Note: the PDK is modified. The flow below ran on IHP SG13G2 with a modified .lib file, in which the cells' delays, pin capacitances and power were randomly rescaled. The results are therefore not those of the original IHP SG13G2. The other PDK files (.lef, .gds, wire RC) are unchanged.

### src/rtl/mem_arb_pkg.sv
// mem_arb_pkg -- shared types and default constants for the memory arbiter.
//   state_t : arbiter FSM states (IDLE, BUSY_I, BUSY_D, DONE)
//   port_t  : requester identity (PORT_I = fetch, PORT_D = load/store)
//   DEF_*   : default address/data widths and busy timeout
package mem_arb_pkg;

  typedef enum logic [1:0] {
    IDLE   = 2'd0,
    BUSY_I = 2'd1,
    BUSY_D = 2'd2,
    DONE   = 2'd3
  } state_t;

  typedef enum logic {
    PORT_I = 1'b0,
    PORT_D = 1'b1
  } port_t;

  localparam int unsigned DEF_ADDR_W      = 32;
  localparam int unsigned DEF_DATA_W      = 32;
  localparam int unsigned DEF_TIMEOUT_CYC = 255;

endpackage

### src/rtl/mem_arb_pick.sv
// mem_arb_pick -- combinational requester picker.
//   i_req   : fetch port requesting
//   d_req   : load/store port requesting
//   i_last  : port granted most recently
//   o_port  : selected port
//   o_valid : at least one request present
// Build option: MEM_ARB_RR_EN selects round-robin on contention;
// otherwise the load/store port has fixed priority and i_last is unused.
module mem_arb_pick
  import mem_arb_pkg::*;
(
  input  logic  i_req,
  input  logic  d_req,
  input  port_t i_last,
  output port_t o_port,
  output logic  o_valid
);

`ifdef MEM_ARB_RR_EN
  always_comb begin
    o_valid = i_req | d_req;
    o_port  = PORT_I;
    if (i_req && d_req) begin
      // contention: favour whichever port did not win last time
      o_port = (i_last == PORT_D) ? PORT_I : PORT_D;
    end else if (d_req) begin
      o_port = PORT_D;
    end
  end
`else
  logic w_unused_last;
  assign w_unused_last = i_last;

  always_comb begin
    o_valid = i_req | d_req;
    o_port  = d_req ? PORT_D : PORT_I;
  end
`endif

endmodule

### src/rtl/mem_arbiter.sv
// mem_arbiter -- two-port (fetch / load-store) arbiter onto one memory port.
//   clk, reset                         : clock, synchronous active-high reset
//   i_req/i_addr -> i_gnt/i_rvalid/i_rdata          : fetch port (read only)
//   d_req/d_we/d_addr/d_wdata -> d_gnt/d_rvalid/d_rdata : load/store port
//   err                                : completion was a timeout abort
//   mem_req/mem_we/mem_addr/mem_wdata, mem_rdata/mem_ready : memory side
// Build option: MEM_ARB_RR_EN enables round-robin arbitration with a
// last-grant register; default build uses fixed D-over-I priority.
module mem_arbiter
  import mem_arb_pkg::*;
#(
  parameter int unsigned ADDR_W      = DEF_ADDR_W,
  parameter int unsigned DATA_W      = DEF_DATA_W,
  parameter int unsigned TIMEOUT_CYC = DEF_TIMEOUT_CYC
) (
  input  logic              clk,
  input  logic              reset,
  input  logic              i_req,
  input  logic [ADDR_W-1:0] i_addr,
  output logic              i_gnt,
  output logic              i_rvalid,
  output logic [DATA_W-1:0] i_rdata,
  input  logic              d_req,
  input  logic              d_we,
  input  logic [ADDR_W-1:0] d_addr,
  input  logic [DATA_W-1:0] d_wdata,
  output logic              d_gnt,
  output logic              d_rvalid,
  output logic [DATA_W-1:0] d_rdata,
  output logic              err,
  output logic              mem_req,
  output logic              mem_we,
  output logic [ADDR_W-1:0] mem_addr,
  output logic [DATA_W-1:0] mem_wdata,
  input  logic [DATA_W-1:0] mem_rdata,
  input  logic              mem_ready
);

  // counter only needs to reach TIMEOUT_CYC-1
  localparam int unsigned CNT_W = (TIMEOUT_CYC > 2) ? $clog2(TIMEOUT_CYC) : 1;

  state_t            r_state;
  state_t            w_state_nxt;
  port_t             r_port;
  logic              r_we;
  logic [ADDR_W-1:0] r_addr;
  logic [DATA_W-1:0] r_wdata;
  logic [CNT_W-1:0]  r_cnt;
  logic              r_err;
  logic [DATA_W-1:0] r_i_rdata;
  logic [DATA_W-1:0] r_d_rdata;

  port_t             w_pick_port;
  logic              w_pick_valid;
  port_t             w_last;
  logic              w_grant;
  logic              w_busy;
  logic              w_tmo;
  logic [DATA_W-1:0] w_rd;

`ifdef MEM_ARB_RR_EN
  port_t r_last;

  always_ff @(posedge clk) begin
    if (reset) begin
      r_last <= PORT_I;
    end else if (w_grant) begin
      r_last <= w_pick_port;
    end
  end

  assign w_last = r_last;
`else
  assign w_last = PORT_I;
`endif

  mem_arb_pick u_pick (
    .i_req   (i_req),
    .d_req   (d_req),
    .i_last  (w_last),
    .o_port  (w_pick_port),
    .o_valid (w_pick_valid)
  );

  assign w_busy = (r_state == BUSY_I) || (r_state == BUSY_D);
  assign w_tmo  = (r_cnt == CNT_W'(TIMEOUT_CYC - 1));
  // completion data: writes and timeouts return zero
  assign w_rd   = (mem_ready && !r_we) ? mem_rdata : '0;

  assign mem_we    = w_busy & r_we;
  assign mem_addr  = r_addr;
  assign mem_wdata = r_wdata;
  assign i_rdata   = r_i_rdata;
  assign d_rdata   = r_d_rdata;

  // handshake outputs are masked while reset is held so an aborted
  // access never produces a grant, rvalid or err
  always_comb begin
    w_state_nxt = r_state;
    w_grant     = 1'b0;
    i_gnt       = 1'b0;
    d_gnt       = 1'b0;
    mem_req     = 1'b0;
    i_rvalid    = 1'b0;
    d_rvalid    = 1'b0;
    err         = 1'b0;
    case (r_state)
      IDLE: begin
        if (w_pick_valid && !reset) begin
          w_grant = 1'b1;
          if (w_pick_port == PORT_D) begin
            d_gnt       = 1'b1;
            w_state_nxt = BUSY_D;
          end else begin
            i_gnt       = 1'b1;
            w_state_nxt = BUSY_I;
          end
        end
      end
      BUSY_I, BUSY_D: begin
        mem_req = 1'b1;
        if (mem_ready || w_tmo) begin
          w_state_nxt = DONE;
        end
      end
      DONE: begin
        if (!reset) begin
          i_rvalid = (r_port == PORT_I);
          d_rvalid = (r_port == PORT_D);
          err      = r_err;
        end
        w_state_nxt = IDLE;
      end
      default: w_state_nxt = IDLE;
    endcase
  end

  always_ff @(posedge clk) begin
    if (reset) begin
      r_state   <= IDLE;
      r_port    <= PORT_I;
      r_we      <= 1'b0;
      r_addr    <= '0;
      r_wdata   <= '0;
      r_cnt     <= '0;
      r_err     <= 1'b0;
      r_i_rdata <= '0;
      r_d_rdata <= '0;
    end else begin
      r_state <= w_state_nxt;
      if (w_grant) begin
        r_port <= w_pick_port;
        r_cnt  <= '0;
        r_err  <= 1'b0;
        if (w_pick_port == PORT_D) begin
          r_we    <= d_we;
          r_addr  <= d_addr;
          r_wdata <= d_wdata;
        end else begin
          r_we    <= 1'b0;
          r_addr  <= i_addr;
          r_wdata <= '0;
        end
      end else if (w_busy) begin
        if (mem_ready || w_tmo) begin
          // mem_ready wins over a coincident expiry
          r_err <= ~mem_ready;
          if (r_state == BUSY_I) begin
            r_i_rdata <= w_rd;
          end else begin
            r_d_rdata <= w_rd;
          end
        end else begin
          r_cnt <= r_cnt + CNT_W'(1);
        end
      end
    end
  end

endmodule

### config.mk
export PLATFORM = ihp-sg13g2
export DESIGN_NAME = mem_arbiter
export DESIGN_NICKNAME = d
export VERILOG_FILES = /design/src/rtl/mem_arb_pkg.sv /design/src/rtl/mem_arb_pick.sv /design/src/rtl/mem_arbiter.sv
export SDC_FILE = /design/constraint.sdc
export NUM_CORES = 1
export LEC_CHECK = 0
export BUFFER_PORTS_ARGS = -buffer_cell sg13g2_buf_2
export CAP_MARGIN = 20
export CORE_ASPECT_RATIO = 0.7
export CORE_MARGIN = 24
export CORE_UTILIZATION = 52
export CTS_CLUSTER_DIAMETER = 200
export DETAILED_ROUTE_END_ITERATION = 8
export GPL_TIMING_DRIVEN = 0
export LIB_FILES = /design/modified/sg13g2_stdcell_typ_1p20V_25C.lib
export PLACE_DENSITY = 0.85
export SLEW_MARGIN = 20
export SYNTH_ARGS = -nofsm -noshare
export SYNTH_HDL_FRONTEND = slang
export SYNTH_HIERARCHICAL = 1
export SYNTH_SLANG_ARGS = --single-unit
export TNS_END_PERCENT = 1
### constraint.sdc
create_clock -name clk -period 2.3 [get_ports clk]
set_input_delay 0.345 -clock clk [delete_from_list [all_inputs] [get_ports clk]]
set_output_delay 0.345 -clock clk [all_outputs]
set_load 0.01 [all_outputs]
### ihp-sg13g2_excerpts/config.mk
# From ihp-sg13g2/config.mk (excerpt)
# A value set with ?= is a default, which the design's own settings replace.
export DONT_USE_CELLS += \
sg13g2_lgcp_1 \
sg13g2_sighold \
sg13g2_slgcp_1 \
sg13g2_dfrbp_2
export MIN_ROUTING_LAYER    ?= Metal2
export MAX_ROUTING_LAYER    ?= Metal5
### ihp-sg13g2_excerpts/tech.lef
# From ihp-sg13g2/lef/sg13g2_tech.lef (excerpt)
LAYER Metal2
  TYPE ROUTING ;
  DIRECTION VERTICAL ;
  PITCH 0.48 ;
  WIDTH 0.20 ;
END Metal2
LAYER Metal3
  TYPE ROUTING ;
  DIRECTION HORIZONTAL ;
  PITCH 0.42 ;
  WIDTH 0.20 ;
END Metal3
LAYER Metal4
  TYPE ROUTING ;
  DIRECTION VERTICAL ;
  PITCH 0.48 ;
  WIDTH 0.20 ;
END Metal4
LAYER Metal5
  TYPE ROUTING ;
  DIRECTION HORIZONTAL ;
  PITCH 0.42 ;
  WIDTH 0.20 ;
END Metal5
# From ihp-sg13g2/lef/sg13g2_stdcell.lef (excerpt)
SITE CoreSite
  CLASS CORE ;
  SIZE 0.48 BY 3.78 ;
END CoreSite
### ihp-sg13g2_excerpts/setRC.tcl
# From ihp-sg13g2/setRC.tcl (excerpt)
# kohm/um and pF/um, for estimates until the routed wires are extracted.
set_layer_rc -layer Metal2 -resistance 2.53519E-03 -capacitance 1.69121E-04
set_layer_rc -layer Metal3 -resistance 1.54329E-03 -capacitance 1.82832E-04
set_layer_rc -layer Metal4 -resistance 6.31424E-04 -capacitance 1.66454E-04
set_layer_rc -layer Metal5 -resistance 6.84051E-04 -capacitance 8.57431E-05
set_wire_rc -signal -resistance 2.07259E-03 -capacitance 1.73072E-04
set_wire_rc -clock -resistance 2.48603E-03 -capacitance 1.44812E-04
### ihp-sg13g2_excerpts/modified/cells.lib
/* Modified .lib (not the original IHP SG13G2 values) */
/* Excerpt of the modified library that the flow read. It holds, for a selection of cell families,
   the type with the most total area after synthesis of the first run. It also covers part of the
   worst setup path after synthesis of the first run. Delay tables are given for some arcs of that
   path, cut to the rows and columns near its slews and loads. Further tables are examples, with
   their first few index points only. Other cells, attributes and tables are omitted. */
/* /design/modified/sg13g2_stdcell_typ_1p20V_25C.lib (modified) */
library (sg13g2_stdcell_typ_1p20V_25C) {
  delay_model : table_lookup;
  capacitive_load_unit (1,pf);
  leakage_power_unit : "1pW";
  time_unit : "1ns";
  voltage_unit : "1V";
  nom_voltage : 1.2;
  power_lut_template (POWER_7x7ds1) {
    variable_1 : input_transition_time;
    variable_2 : total_output_net_capacitance;
  }
  lu_table_template (TIMING_DELAY_7x7ds1) {
    variable_1 : input_net_transition;
    variable_2 : total_output_net_capacitance;
  }
  power_lut_template (passive_POWER_7x1ds1) {
    variable_1 : input_transition_time;
  }
  cell (sg13g2_a21oi_1) {
    area : 9.072;
    cell_leakage_power : 91.5816;
    pin (Y) {
      direction : "output";
      function : "!((A1*A2)+B1)";
      timing () {
        related_pin : "A1";
        timing_sense : negative_unate;
        timing_type : combinational;
        cell_rise (TIMING_DELAY_7x7ds1) {
          index_1 ("0.0186, 0.0966");
          index_2 ("0.001, 0.0234, 0.039");
          values ( \
            "0.0727108, 0.27699, 0.416541", \
            "0.112604, 0.327301, 0.467509" \
          );
        }
      }
      internal_power () {
        related_pin : "B1";
        rise_power (POWER_7x7ds1) {
          index_1 ("0.0186, 0.0966, 0.174");
          index_2 ("0.001, 0.0234");
          values ( \
            "0.00363789, 0.00436372", \
            "0.00354146, 0.00396002", \
            "0.00379127, 0.00383584" \
          );
        }
      }
    }
    pin (A1) {
      direction : "input";
      capacitance : 0.00430991;
      rise_capacitance : 0.00426987;
      fall_capacitance : 0.00434995;
    }
    pin (A2) {
      direction : "input";
      capacitance : 0.00436077;
      rise_capacitance : 0.00442702;
      fall_capacitance : 0.00429452;
    }
    pin (B1) {
      direction : "input";
      capacitance : 0.00411595;
      rise_capacitance : 0.00421678;
      fall_capacitance : 0.00401514;
    }
  }
  cell (sg13g2_and3_1) {
    area : 12.7008;
    cell_leakage_power : 105.597;
    pin (X) {
      direction : "output";
      function : "(A*B*C)";
      timing () {
        related_pin : "A";
        timing_sense : positive_unate;
        timing_type : combinational;
        cell_rise (TIMING_DELAY_7x7ds1) {
          index_1 ("0.0186, 0.0966");
          index_2 ("0.001, 0.0234, 0.039");
          values ( \
            "0.145639, 0.268123, 0.339343", \
            "0.197154, 0.320465, 0.392152" \
          );
        }
      }
    }
    pin (A) {
      direction : "input";
      capacitance : 0.00245965;
      rise_capacitance : 0.00245274;
      fall_capacitance : 0.00246655;
    }
    pin (B) {
      direction : "input";
      capacitance : 0.00243898;
      rise_capacitance : 0.00247983;
      fall_capacitance : 0.00239812;
    }
    pin (C) {
      direction : "input";
      capacitance : 0.00244681;
      rise_capacitance : 0.00249931;
      fall_capacitance : 0.0023943;
    }
  }
  cell (sg13g2_buf_1) {
    area : 7.2576;
    pin (X) {
      direction : "output";
      function : "A";
      timing () {
        related_pin : "A";
        timing_sense : positive_unate;
        timing_type : combinational;
        cell_rise (TIMING_DELAY_7x7ds1) {
          index_1 ("0.0186, 0.0966");
          index_2 ("0.001, 0.0234");
          values ( \
            "0.0805155, 0.18681", \
            "0.134418, 0.241749" \
          );
        }
      }
    }
    pin (A) {
      direction : "input";
      capacitance : 0.00294241;
      rise_capacitance : 0.00298055;
      fall_capacitance : 0.00290427;
    }
  }
  cell (sg13g2_buf_4) {
    area : 14.5152;
    pin (X) {
      direction : "output";
      function : "A";
      timing () {
        related_pin : "A";
        timing_sense : positive_unate;
        timing_type : combinational;
        cell_rise (TIMING_DELAY_7x7ds1) {
          index_1 ("0.0186, 0.0966");
          index_2 ("0.001, 0.0936, 0.156");
          values ( \
            "0.114798, 0.237285, 0.3086", \
            "0.18235, 0.306753, 0.377698" \
          );
        }
      }
    }
    pin (A) {
      direction : "input";
      capacitance : 0.00481279;
      rise_capacitance : 0.00501696;
      fall_capacitance : 0.00460864;
    }
  }
  cell (sg13g2_buf_8) {
    area : 23.5872;
    cell_leakage_power : 526.444;
    pin (X) {
      direction : "output";
      function : "A";
      timing () {
        related_pin : "A";
        timing_sense : positive_unate;
        timing_type : combinational;
        cell_rise (TIMING_DELAY_7x7ds1) {
          index_1 ("0.0966, 0.174, 0.3294");
          index_2 ("0.001, 0.1872, 0.312");
          values ( \
            "0.151759, 0.271666, 0.342489", \
            "0.191607, 0.314695, 0.385366", \
            "0.249227, 0.379545, 0.449644" \
          );
        }
      }
    }
    pin (A) {
      direction : "input";
      capacitance : 0.0111355;
      rise_capacitance : 0.0113215;
      fall_capacitance : 0.0109495;
    }
  }
  cell (sg13g2_dfrbpq_1) {
    area : 48.9888;
    cell_leakage_power : 382.887;
    pin (Q) {
      direction : "output";
      function : "IQ";
      timing () {
        related_pin : "CLK";
        timing_sense : non_unate;
        timing_type : rising_edge;
        cell_rise (TIMING_DELAY_7x7ds1) {
          index_1 ("0.0186, 0.0966");
          index_2 ("0.001, 0.0234, 0.039");
          values ( \
            "0.167254, 0.237065, 0.283413", \
            "0.207455, 0.277881, 0.324353" \
          );
        }
      }
    }
    pin (CLK) {
      direction : "input";
      capacitance : 0.00315744;
      rise_capacitance : 0.00338506;
      fall_capacitance : 0.00289187;
      internal_power () {
        rise_power (passive_POWER_7x1ds1) {
          index_1 ("0.0186, 0.0966");
          values ( \
            "0.0145818, 0.0140719" \
          );
        }
      }
    }
    pin (D) {
      direction : "input";
      capacitance : 0.00161837;
      rise_capacitance : 0.00160686;
      fall_capacitance : 0.00162988;
    }
    pin (RESET_B) {
      direction : "input";
      capacitance : 0.00579879;
      rise_capacitance : 0.00581011;
      fall_capacitance : 0.00578935;
    }
    ff (IQ,IQN) {
      clear : "RESET_B'";
      clocked_on : "CLK";
      next_state : "D";
    }
  }
  cell (sg13g2_inv_1) {
    area : 5.4432;
    cell_leakage_power : 30.2415;
    pin (Y) {
      direction : "output";
      function : "!(A)";
    }
    pin (A) {
      direction : "input";
      capacitance : 0.00372769;
      rise_capacitance : 0.00379496;
      fall_capacitance : 0.00366042;
    }
  }
  cell (sg13g2_inv_4) {
    area : 10.8864;
    pin (Y) {
      direction : "output";
      function : "!(A)";
      timing () {
        related_pin : "A";
        timing_sense : negative_unate;
        timing_type : combinational;
        cell_fall (TIMING_DELAY_7x7ds1) {
          index_1 ("0.0966, 0.174");
          index_2 ("0.001, 0.0936");
          values ( \
            "0.0460516, 0.169455", \
            "0.0575048, 0.218343" \
          );
        }
      }
    }
    pin (A) {
      direction : "input";
      capacitance : 0.0145874;
      rise_capacitance : 0.014849;
      fall_capacitance : 0.0143257;
    }
  }
  cell (sg13g2_mux2_1) {
    area : 18.144;
    cell_leakage_power : 206.925;
    pin (X) {
      direction : "output";
      function : "(!S*A0)+(S*A1)";
      timing () {
        related_pin : "A0";
        timing_sense : positive_unate;
        timing_type : combinational;
        cell_rise (TIMING_DELAY_7x7ds1) {
          index_1 ("0.0186, 0.0966, 0.174");
          index_2 ("0.001, 0.0234");
          values ( \
            "0.122865, 0.232691", \
            "0.178094, 0.288438", \
            "0.215678, 0.327411" \
          );
        }
      }
    }
    pin (A0) {
      direction : "input";
      capacitance : 0.00308641;
      rise_capacitance : 0.00313354;
      fall_capacitance : 0.00303927;
    }
    pin (A1) {
      direction : "input";
      capacitance : 0.00320192;
      rise_capacitance : 0.00324886;
      fall_capacitance : 0.00315498;
    }
    pin (S) {
      direction : "input";
      capacitance : 0.00560584;
      rise_capacitance : 0.00565721;
      fall_capacitance : 0.00555447;
    }
  }
  cell (sg13g2_nand3_1) {
    area : 9.072;
    cell_leakage_power : 54.0546;
    pin (Y) {
      direction : "output";
      function : "!(A*B*C)";
      timing () {
        related_pin : "A";
        timing_sense : negative_unate;
        timing_type : combinational;
        cell_rise (TIMING_DELAY_7x7ds1) {
          index_1 ("0.0186, 0.0966");
          index_2 ("0.001, 0.0234, 0.039");
          values ( \
            "0.0381717, 0.133187, 0.197613", \
            "0.0734484, 0.197228, 0.263726" \
          );
        }
      }
      internal_power () {
        related_pin : "C";
        rise_power (POWER_7x7ds1) {
          index_1 ("0.0186, 0.0966");
          index_2 ("0.001, 0.0234");
          values ( \
            "0.00291046, 0.00292521", \
            "0.00264773, 0.00279318" \
          );
        }
      }
    }
    pin (A) {
      direction : "input";
      capacitance : 0.00368611;
      rise_capacitance : 0.00373215;
      fall_capacitance : 0.00364006;
    }
    pin (B) {
      direction : "input";
      capacitance : 0.00385215;
      rise_capacitance : 0.00398708;
      fall_capacitance : 0.00371721;
    }
    pin (C) {
      direction : "input";
      capacitance : 0.00381334;
      rise_capacitance : 0.00396832;
      fall_capacitance : 0.00365836;
    }
  }
  cell (sg13g2_nor3_1) {
    area : 9.072;
    cell_leakage_power : 81.7723;
    pin (Y) {
      direction : "output";
      function : "!(A+B+C)";
    }
    pin (A) {
      direction : "input";
      capacitance : 0.00328197;
      rise_capacitance : 0.00323744;
      fall_capacitance : 0.00332648;
    }
    pin (B) {
      direction : "input";
      capacitance : 0.00329426;
      rise_capacitance : 0.00328379;
      fall_capacitance : 0.00330475;
    }
    pin (C) {
      direction : "input";
      capacitance : 0.00315965;
      rise_capacitance : 0.00324404;
      fall_capacitance : 0.00307526;
    }
  }
  cell (sg13g2_nor4_2) {
    area : 21.7728;
    pin (Y) {
      direction : "output";
      function : "!(A+B+C+D)";
      timing () {
        related_pin : "A";
        timing_sense : negative_unate;
        timing_type : combinational;
        cell_rise (TIMING_DELAY_7x7ds1) {
          index_1 ("0.0186, 0.0966, 0.174");
          index_2 ("0.001, 0.0468");
          values ( \
            "0.155686, 0.54056", \
            "0.191324, 0.576968", \
            "0.21464, 0.604316" \
          );
        }
      }
    }
    pin (A) {
      direction : "input";
      capacitance : 0.00627718;
      rise_capacitance : 0.00620466;
      fall_capacitance : 0.00634969;
    }
    pin (B) {
      direction : "input";
      capacitance : 0.0062317;
      rise_capacitance : 0.00621279;
      fall_capacitance : 0.00625061;
    }
    pin (C) {
      direction : "input";
      capacitance : 0.00618255;
      rise_capacitance : 0.00621316;
      fall_capacitance : 0.00615193;
    }
    pin (D) {
      direction : "input";
      capacitance : 0.00603203;
      rise_capacitance : 0.00623336;
      fall_capacitance : 0.00583069;
    }
  }
  cell (sg13g2_o21ai_1) {
    area : 9.072;
    cell_leakage_power : 72.1848;
    pin (Y) {
      direction : "output";
      function : "!((A1+A2)*B1)";
      timing () {
        related_pin : "A1";
        timing_sense : negative_unate;
        timing_type : combinational;
        cell_rise (TIMING_DELAY_7x7ds1) {
          index_1 ("0.0186, 0.0966");
          index_2 ("0.001, 0.0234");
          values ( \
            "0.0581521, 0.194555", \
            "0.082953, 0.222748" \
          );
        }
      }
    }
    pin (A1) {
      direction : "input";
      capacitance : 0.00421444;
      rise_capacitance : 0.00433023;
      fall_capacitance : 0.00409865;
    }
    pin (A2) {
      direction : "input";
      capacitance : 0.00417575;
      rise_capacitance : 0.00440942;
      fall_capacitance : 0.00394207;
    }
    pin (B1) {
      direction : "input";
      capacitance : 0.00401204;
      rise_capacitance : 0.00412453;
      fall_capacitance : 0.00389955;
    }
  }
  cell (sg13g2_or2_1) {
    area : 9.072;
    cell_leakage_power : 91.916;
    pin (X) {
      direction : "output";
      function : "(A+B)";
      timing () {
        related_pin : "A";
        timing_sense : positive_unate;
        timing_type : combinational;
        cell_rise (TIMING_DELAY_7x7ds1) {
          index_1 ("0.0186, 0.0966, 0.174");
          index_2 ("0.001, 0.0234");
          values ( \
            "0.054112, 0.117447", \
            "0.0897892, 0.153627", \
            "0.112797, 0.177469" \
          );
        }
      }
    }
    pin (A) {
      direction : "input";
      capacitance : 0.00241938;
      rise_capacitance : 0.00241011;
      fall_capacitance : 0.00242863;
    }
    pin (B) {
      direction : "input";
      capacitance : 0.00225118;
      rise_capacitance : 0.00230198;
      fall_capacitance : 0.00220036;
    }
  }
  cell (sg13g2_tiehi) {
    area : 7.2576;
    cell_leakage_power : 49.9368;
    pin (L_HI) {
      direction : "output";
      function : "1";
    }
  }
  cell (sg13g2_xnor2_1) {
    area : 14.5152;
    cell_leakage_power : 165.552;
    pin (Y) {
      direction : "output";
      function : "!(A^B)";
      timing () {
        related_pin : "A";
        timing_sense : non_unate;
        timing_type : combinational;
        cell_rise (TIMING_DELAY_7x7ds1) {
          index_1 ("0.0186, 0.0966");
          index_2 ("0.001, 0.0234, 0.039");
          values ( \
            "0.0533082, 0.182687, 0.27082", \
            "0.080299, 0.214211, 0.302701" \
          );
        }
      }
    }
    pin (A) {
      direction : "input";
      capacitance : 0.00612775;
      rise_capacitance : 0.00616393;
      fall_capacitance : 0.00609157;
    }
    pin (B) {
      direction : "input";
      capacitance : 0.00554626;
      rise_capacitance : 0.00556947;
      fall_capacitance : 0.00552304;
    }
  }
}
Results with the modified .lib:
=== Cells and area after synthesis of the first run, for the excerpt's cell types ===
{| class="wikitable"
|+ Cells by type
! cell type !! number !! total area (um^2)
|-
| dfrbpq_1 || 141 || 6907.4
|-
| a21oi_1 || 92 || 834.6
|-
| nand3_1 || 92 || 834.6
|-
| buf_8 || 21 || 495.3
|-
| nor3_1 || 44 || 399.2
|-
| and3_1 || 31 || 393.7
|-
| o21ai_1 || 31 || 281.2
|-
| buf_4 || 17 || 246.8
|-
| inv_1 || 30 || 163.3
|-
| buf_1 || 19 || 137.9
|-
| xnor2_1 || 8 || 116.1
|-
| mux2_1 || 5 || 90.7
|-
| nor4_2 || 3 || 65.3
|-
| or2_1 || 3 || 27.2
|-
| inv_4 || 2 || 21.8
|-
| tiehi || 1 || 7.3
|-
| types not in the excerpt (19) || 202 || 2146.9
|-
| total || 742 || 13169.4
|}

=== Slew, load and delay along the worst setup path after synthesis of the first run ===
No wires, ideal clock.

* Kind: input -> output
* Input arrival: 0.3450 ns

{| class="wikitable"
|+ Arc by arc
! cell type !! arc !! edges !! input slew (ns) !! load (pF) !! arc delay (ns) !! arrival at the output (ns)
|-
| buf_1 || A -> X || rise -> rise || 0.0000 || 0.0050 || 0.0867 || 0.4317
|-
| buf_4 || A -> X || rise -> rise || 0.0488 || 0.0440 || 0.1981 || 0.6298
|-
| inv_4 || A -> Y || rise -> fall || 0.0984 || 0.0440 || 0.1041 || 0.7339
|-
| nor4_2 || A -> Y || fall -> rise || 0.0756 || 0.0113 || 0.2686 || 1.0025
|-
| buf_8 || A -> X || rise -> rise || 0.2329 || 0.0879 || 0.2722 || 1.2747
|-
| buf_8 || A -> X || rise -> rise || 0.1028 || 0.0456 || 0.1837 || 1.4584
|}

* Arrival: 1.4584 ns
* Required time: 1.9550 ns
* Path slack: 0.4966 ns

Results with the modified .lib:
==> qor.txt, run 1 <==
clock buffer depth = 3
CTS tree = built
CP Launch Type = flip-flop
# IOs = 269
power density cells = 448 nW/um2
Routed Wire Length = 45600 um
RSZ-0062 raised after global routing = true
hpwl dp = 31100 um
maximum vdd drop = 13.7 mV
worst-margin pin slew = 0.495 ns
Min-Delay Startpoint = mem_rdata[21]
Critical Path End Type = output port
CP Cell Sequence = buf_1 > xnor2_1 > buf_8 > inv_1 > buf_2
reg2reg setup slack = 0.02 ns
number of CTS-inserted buffers = 49
core footprint = 24400 um2
max-fanout violation count = 1
slowest cell on the critical path = buf_1
Port Buf Inserts = 266
violated checks = max-fanout violations, negative setup slack
Final period util = 105%
Slew Viols, Final = 0
clock latency on the worst-skew pair = 0.73 ns
total track usage = 13.4%
largest delay contributor family on the critical path = buffers and inverters
largest net degree at the start of global routing = 17
Detailed Routing Iterations Pass 1 = 5
worst-path fanout max = 8
CTS Root Cell = buf_8
Initial Util = 53.9%
grt total ovfl = 0
Final WS setup = -0.116 ns
setup TNS = -0.454 ns
post-route design area = 20300 um2
FMAX = 414 MHz
CP Class = flip-flop to output port
status = finished, violations left
Via Count = 8399
vias in the first global route = 8350
Clock transition at path regs = 0.05 ns
Worst R2R Start = r_state[0]
largest stage delay on the critical path = 0.28 ns
share of layout cells above drive strength 1 = 30.7%
Die Footprint = 43100 um2
n_taps = 0
hold path depth = 3
DRC viols = 0
Final min period = 2.42 ns
Routed WL per cell = 33.1 um
Layout Nets = 1502
Mapped Cells = 741
via-per-instance ratio = 6.09
max_slew headroom = 80.3%
Avg Cell Area, Syn = 17.8 um2
Worst Path Required = 1.96 ns
yosys warns = 4
Reg2Reg Depth = 9
H-tree levels = 5
ANT cells = 0
Die X = 238 um
std cell rows = 34
Worst Skew = 0.00884 ns
max-cap violations = 0
GPL Wtd Cong = 0.600
worst path buffer plus inverter count = 4
critical path depth = 5
initial antenna violation count = 0
Area Growth Syn to Fin = 54.4%
first-pass GRT wire length = 65900 um
crit path DAT = 2.07 ns
Setup violations, final = 7
Initial DRC Count = 679
Synth Cell Area = 13200 um2
Worst R2R End = mem_addr[27]
Post-DP Area = 17100 um2
final hold violation count = 0
static leakage = 366 nW
Die Height = 181 um
Hold Path Class = primary input to flip-flop
CTS sink count = 141
WHS Endpoint = d_rdata[21]
Routed Antenna Nets = 0
power breakdown:
part           total (W)  internal, W  switching, W
sequential       0.00470      0.00462     0.0000736
combinational    0.00106     0.000505      0.000551
clock            0.00335      0.00225       0.00110
total            0.00910      0.00738       0.00172
repair_timing:
| item | in CTS | in global routing |
|---|---|---|
| setup buffers | 9 | 12 |
| hold buffers | 83 | 0 |
| endpoints found under the hold margin | 63 | 0 |
| setup endpoints to repair | 111 | 101 |
| gates resized for setup | 36 | 15 |
| pin swaps | 2 | 3 |
layer usage:
layer   GRT usage [%]  routed length (um)  vias to the layer above
Metal1              -                   -                     3894
Metal2           35.6               24000                     3944
Metal3           18.9               17600                      551
Metal4          0.931                3790                       10
Metal5          0.222                 214                        -
worst max-delay path by stage:
stage                     startpoint             to  slack [ns]
final                     r_state[0]        mem_req       -0.12
after global routing      r_state[0]        mem_req       -0.26
after CTS                 r_state[0]          i_gnt       -0.29
after detailed placement       d_req  mem_wdata[26]       -1.12
after global placement         d_req          d_gnt        0.09
after floorplan                d_req          d_gnt        0.50
through the flow:
stage | hold WS, ns | setup WS [ns] | power [W] | cells | util (%)
after floorplan | 0.332 | 0.497 | 0.00524 | 881 | -
after global placement | 0.321 | 0.0869 | 0.00555 | 1147 | 67.9
after detailed placement | 0.325 | -1.12 | 0.00562 | 1218 | 70.0
after CTS | 0.00307 | -0.287 | 0.00901 | 1370 | 83.0
after global routing | -0.0000162 | -0.257 | 0.00931 | 1379 | 83.2
final | 0.0356 | -0.116 | 0.00910 | 1379 | 83.2
cells in the final DEF (no fill, tap or decap):
cell type,count
a21o_1,1
a21oi_1,92
a21oi_2,1
a221oi_1,34
a22oi_1,35
and2_1,17
and3_1,31
buf_1,81
buf_16,19
buf_2,316
buf_4,18
buf_8,59
dfrbpq_1,139
dfrbpq_2,2
dlygate4sd3_1,83
inv_1,30
inv_2,1
inv_4,2
mux2_1,5
nand2_1,23
nand2b_1,4
nand2b_2,1
nand3_1,92
nor2_1,19
nor2b_1,37
nor3_1,44
nor3_2,1
nor4_1,3
nor4_2,3
o21ai_1,31
or2_1,3
or2_2,1
or3_1,1
or4_1,1
tiehi,141
xnor2_1,8
worst register-to-register path, stage by stage, from the launching register on:
cell and delay [ns]:
dfrbpq_2 0.22, buf_1 0.25, nor2_1 0.26, nand3_1 0.20, buf_2 0.26, buf_8 0.18, buf_2 0.23, buf_4 0.21
buf_2 0.23, o21ai_1 0.11
final cells by class:
type,instances,area [um2]
Multi-Input combinational cell,488,4880
Clock buffer,62,1620
Sequential cell,141,6910
Tie cell,141,1020
Timing Repair Buffer,438,4560
Inverter,33,192
Buffer,76,1140
Fill cell,851,4100
state kept, by name, summed over array words and instances (netlist names):
name       cells
r_we           1
i_rdata       32
mem_addr      32
r_cnt          8
r_port         1
mem_wdata     32
d_rdata       32
r_state        2
r_err          1
No activity file was read; power rests on OpenSTA's default activity.
==> run 2, diff against run 1 <==
Settings changed: CORE_ASPECT_RATIO 0.7 to 1.1.
Results with the modified .lib:
==> qor.txt, run 2 (synthesized netlist as in run 1, its figures left out) <==
CTS Root Cell = buf_8
hpwl dp = 30000 um
Metal4 wire length = 3500 um
Worst Skew = 0.0123 ns
Min-Delay Startpoint = mem_rdata[29]
crit path DAT = 2.11 ns
Routed WL per cell = 32.0 um
status = finished, violations left
maximum vdd drop = 6.70 mV
DRC viols = 0
largest delay contributor family on the critical path = buffers and inverters
largest stage delay on the critical path = 0.27 ns
reg2reg setup slack = -0.12 ns
Hold Path Class = primary input to flip-flop
share of layout cells above drive strength 1 = 30.9%
Worst R2R End = mem_wdata[31]
Routed Antenna Nets = 0
hold path depth = 3
slowest cell on the critical path = nor4_2
pre-CTS setup slack = -1.14 ns
Final min period = 2.46 ns
Layout fillers = 807
max-fanout violation count = 1
H-tree levels = 5
worst path buffer plus inverter count = 3
# IOs = 269
clock latency on the worst-skew pair = 0.74 ns
worst-margin pin slew = 0.474 ns
first-pass GRT wire length = 63200 um
core footprint = 24700 um2
n_taps = 0
Final WS setup = -0.156 ns
total track usage = 13.3%
vias in the first global route = 8007
Die Height = 215 um
Die X = 200 um
clock buffer depth = 3
CP Class = flip-flop to output port
Area Growth Syn to Fin = 55.0%
CTS tree = built
Worst Path Required = 1.96 ns
WHS Endpoint = d_rdata[29]
Worst path most repeated cell = buf_8
CTS sink count = 141
max-cap violations = 0
power density cells = 446 nW/um2
via-per-instance ratio = 5.99
Slew Viols, Final = 0
CP Cell Sequence = nand2b_2 > buf_8 > nor4_2 > buf_2 > buf_8
Port Buf Inserts = 266
Die Footprint = 42900 um2
ANT cells = 0
Final period util = 107%
Routed Wire Length = 44100 um
RSZ-0062 raised after global routing = true
Hold WS = 0.0375 ns
CP Launch Type = flip-flop
Initial Util = 53.4%
Clock transition at path regs = 0.05 ns
most common cell after layout, fill and taps aside = buf_2
Critical Path End Type = output port
Setup violations, final = 14
Via Count = 8261
most frequent cells in the layout = buf_2, tiehi, dfrbpq_1, nand3_1, a21oi_1
wl on Metal2 = 22500 um
number of CTS-inserted buffers = 49
largest net degree at the start of global routing = 17
GPL Wtd Cong = 0.600
Worst R2R Start = r_state[1]
violated checks = max-fanout violations, negative setup slack
static leakage = 383 nW
Detailed Routing Iterations Pass 1 = 5
worst-path fanout max = 5
Reg2Reg Depth = 9
grt total ovfl = 0
final hold violation count = 0
Metal3 WL post-DR = 18200 um
Layout Nets = 1501
max_slew headroom = 81.1%
FMAX = 407 MHz
Initial DRC Count = 681
std cell rows = 43
initial antenna violation count = 0
run 2: per-layer routing:
layer / global-route usage [%] / part of all wire [%]
Metal2: 34.5 / 51
Metal3: 19.3 / 41
Metal4: 1.34 / 7.9
Metal5: 0 / 0.036
run 2: stage by stage:
step                total power [W]  utilization (%)  instance area, um2  cells  TNS, ns
CTS                         0.00899             82.3               20300   1372    -6.29
floorplan                   0.00524                -               14200    881        0
global placement            0.00555             67.3               16600   1147        0
detailed placement          0.00562             69.4               17100   1218   -47.14
finish                      0.00909             82.8               20400   1378   -0.857
global route                0.00929             82.8               20400   1378    -2.77
run 2: worst max-delay path by stage:
| stage | startpoint | endpoint | cells after the start |
|---|---|---|---|
| floorplan | d_req | d_gnt | 6 |
| global placement | d_req | d_gnt | 8 |
| detailed placement | d_req | mem_wdata[21] | 12 |
| CTS | r_state[0] | d_gnt | 7 |
| global route | r_state[0] | i_gnt | 5 |
| finish | r_state[0] | i_gnt | 5 |
run 2: repair_timing:
action,in CTS,in global routing
endpoints found under the hold margin,71,0
hold buffers,86,0
endpoints found under the setup margin,110,69
gates resized for setup,23,30
setup buffers,7,8
pin swaps,1,3
run 2: cell type report:
type | count | area (um2) | share of cell area, %
buffer | 77 | 1170 | 5.72
tie | 141 | 1020 | 5.02
inverter | 33 | 198 | 0.969
multi-input combinational | 488 | 4890 | 24.0
timing repair buffer | 436 | 4590 | 22.5
sequential | 141 | 6910 | 33.9
clock buffer | 62 | 1620 | 7.95
run 2: worst register-to-register path: stages, from the launching register on:
cell	delay, ns
dfrbpq_2	0.23
buf_8	0.14
buf_16	0.13
nor4_2	0.31
buf_8	0.26
buf_2	0.34
buf_16	0.25
buf_2	0.26
a22oi_1	0.21
inv_1	0.14
run 2: power breakdown:
group | internal [W] | switching (W) | total, W
clock network | 0.00225 | 0.00108 | 0.00333
registers | 0.00462 | 0.0000762 | 0.00470
logic | 0.000512 | 0.000546 | 0.00106
total | 0.00739 | 0.00170 | 0.00909
==> run 3, diff against run 2 <==
Settings changed: BUFFER_PORTS_ARGS -buffer_cell sg13g2_buf_2 to not set, CORE_UTILIZATION 52 to 55, DONT_BUFFER_PORTS set to 1, PLACE_DENSITY 0.85 to 0.76, SKIP_LAST_GASP set to 1.
Results with the modified .lib:
==> qor.txt, run 3 (synthesized netlist as in run 1, its figures left out) <==
Die Footprint = 41100 um2
ANT cells = 0
DRC viols = 0
first-pass GRT wire length = 60100 um
Final min period = 2.36 ns
CTS tree = built
CP Launch Type = flip-flop
clock buffer depth = 3
setup TNS = -0.198 ns
Clock Power Share = 37.2%
Final WS setup = -0.0636 ns
clock latency on the worst-skew pair = 0.74 ns
Layout Nets = 1274
worst-path fanout max = 8
maximum vdd drop = 4.79 mV
FMAX = 423 MHz
Routed WL per cell = 35.8 um
wl on Metal2 = 20100 um
most frequent cells in the layout = tiehi, dfrbpq_1, dlygate4sd3_1, nand3_1, a21oi_1
top sig layer = Metal5
crit path DAT = 2.02 ns
grt total ovfl = 0
static leakage = 389 nW
max_slew headroom = 79.6%
Detailed Routing Iterations Pass 1 = 5
core footprint = 23400 um2
Initial DRC Count = 700
Initial Util = 56.3%
Routed Wire Length = 41100 um
H-tree levels = 5
hpwl dp = 28500 um
max-cap violations = 0
Metal3 WL post-DR = 17700 um
hold path depth = 3
Routed Antenna Nets = 0
n_taps = 0
# IOs = 269
Critical Path End Type = output port
GPL Wtd Cong = 0.653
Hold Path Class = primary input to flip-flop
number of CTS-inserted buffers = 49
CTS Root Cell = buf_8
Worst Path Required = 1.96 ns
Seq pwr share = 53.3%
NetSw = 0.00164 W
violated checks = max-fanout violations, negative setup slack
RSZ-0062 raised after global routing = true
std cell rows = 42
Area Growth Syn to Fin = 41.2%
Int Power = 0.00729 W
Worst Skew = 0.0114 ns
Port Buf Inserts = 0
status = finished, violations left
largest net degree at the start of global routing = 17
Net Sw Frac = 18.3%
vias in the first global route = 7428
Die Height = 210 um
total track usage = 13.0%
via-per-instance ratio = 6.56
worst-margin pin slew = 0.511 ns
Setup violations, final = 4
share of layout cells above drive strength 1 = 12.6%
Via Count = 7555
CP Class = flip-flop to output port
Post-DP Area = 14700 um2
max-fanout violation count = 1
post-route design area = 18600 um2
CTS sink count = 141
Die X = 196 um
final hold violation count = 0
Comb pwr share = 9.5%
most common cell after layout, fill and taps aside = tiehi
Clock transition at path regs = 0.05 ns
Metal4 wire length = 3200 um
Slew Viols, Final = 0
Final period util = 103%
initial antenna violation count = 0
power density cells = 480 nW/um2
Reg2Reg Depth = 8
[run 3: stage by stage]
stage / std cells / setup slack (ns) / utilization [%] / hold WS [ns] / power (W)
after global placement: 881 / 0.342 / 60.6 / 0.347 / 0.00537
after CTS: 1149 / -0.115 / 79.4 / 0.000459 / 0.00886
final: 1151 / -0.0636 / 79.5 / 0.0336 / 0.00892
after global routing: 1151 / -0.161 / 79.5 / 0.0193 / 0.00912
after floorplan: 881 / 0.497 / - / 0.332 / 0.00524
after detailed placement: 952 / -1.14 / 62.8 / 0.363 / 0.00544
[run 3: critical path: stages (launching register included)]
cell and delay, ns:
dfrbpq_2 0.23, buf_8 0.14, buf_8 0.15, nor4_2 0.27, buf_8 0.24, buf_16 0.14
buf_16 0.12
[run 3: cell type report]
type	instances	area, um2
plain buffers	77	1160
repair buffers	209	2800
tie cells	141	1020
flip-flops and latches	141	6910
multi-input cells	488	4880
inverters	33	192
clock buffers	62	1620
fillers	839	4800
[run 3: final timing paths]
kind | start | to | slack, ns
worst min-delay path | d_addr[25] | mem_addr[25] | 0.03
worst max-delay path | r_state[1] | d_gnt | -0.06
worst min register to register | r_cnt[7] | r_cnt[7] | 0.38
worst max register to register | r_cnt[4] | d_rdata[3] | 0.04
[run 3: routing by layer]
layer,GRT usage [%],up-vias
Metal2,32.8,3619
Metal3,19.7,473
Metal5,0,-
Metal4,1.26,15
Metal1,-,3448
[run 3: repair_timing]
action	in CTS	in global routing
pin swaps	1	2
cloned	0	0
endpoints found under the setup margin	115	96
setup buffers	7	1
hold buffers	129	2
endpoints found under the hold margin	128	2
resized for setup	19	7
[run 3: power groups by stage]
| stage | combinational [W] | clock [W] | sequential, W |
|---|---|---|---|
| after floorplan | 0.000471 | 0 | 0.00476 |
| after global placement | 0.000552 | 0 | 0.00482 |
| after detailed placement | 0.000619 | 0 | 0.00482 |
| after CTS | 0.000801 | 0.00330 | 0.00476 |
| after global routing | 0.000895 | 0.00345 | 0.00477 |
| final | 0.000844 | 0.00332 | 0.00476 |
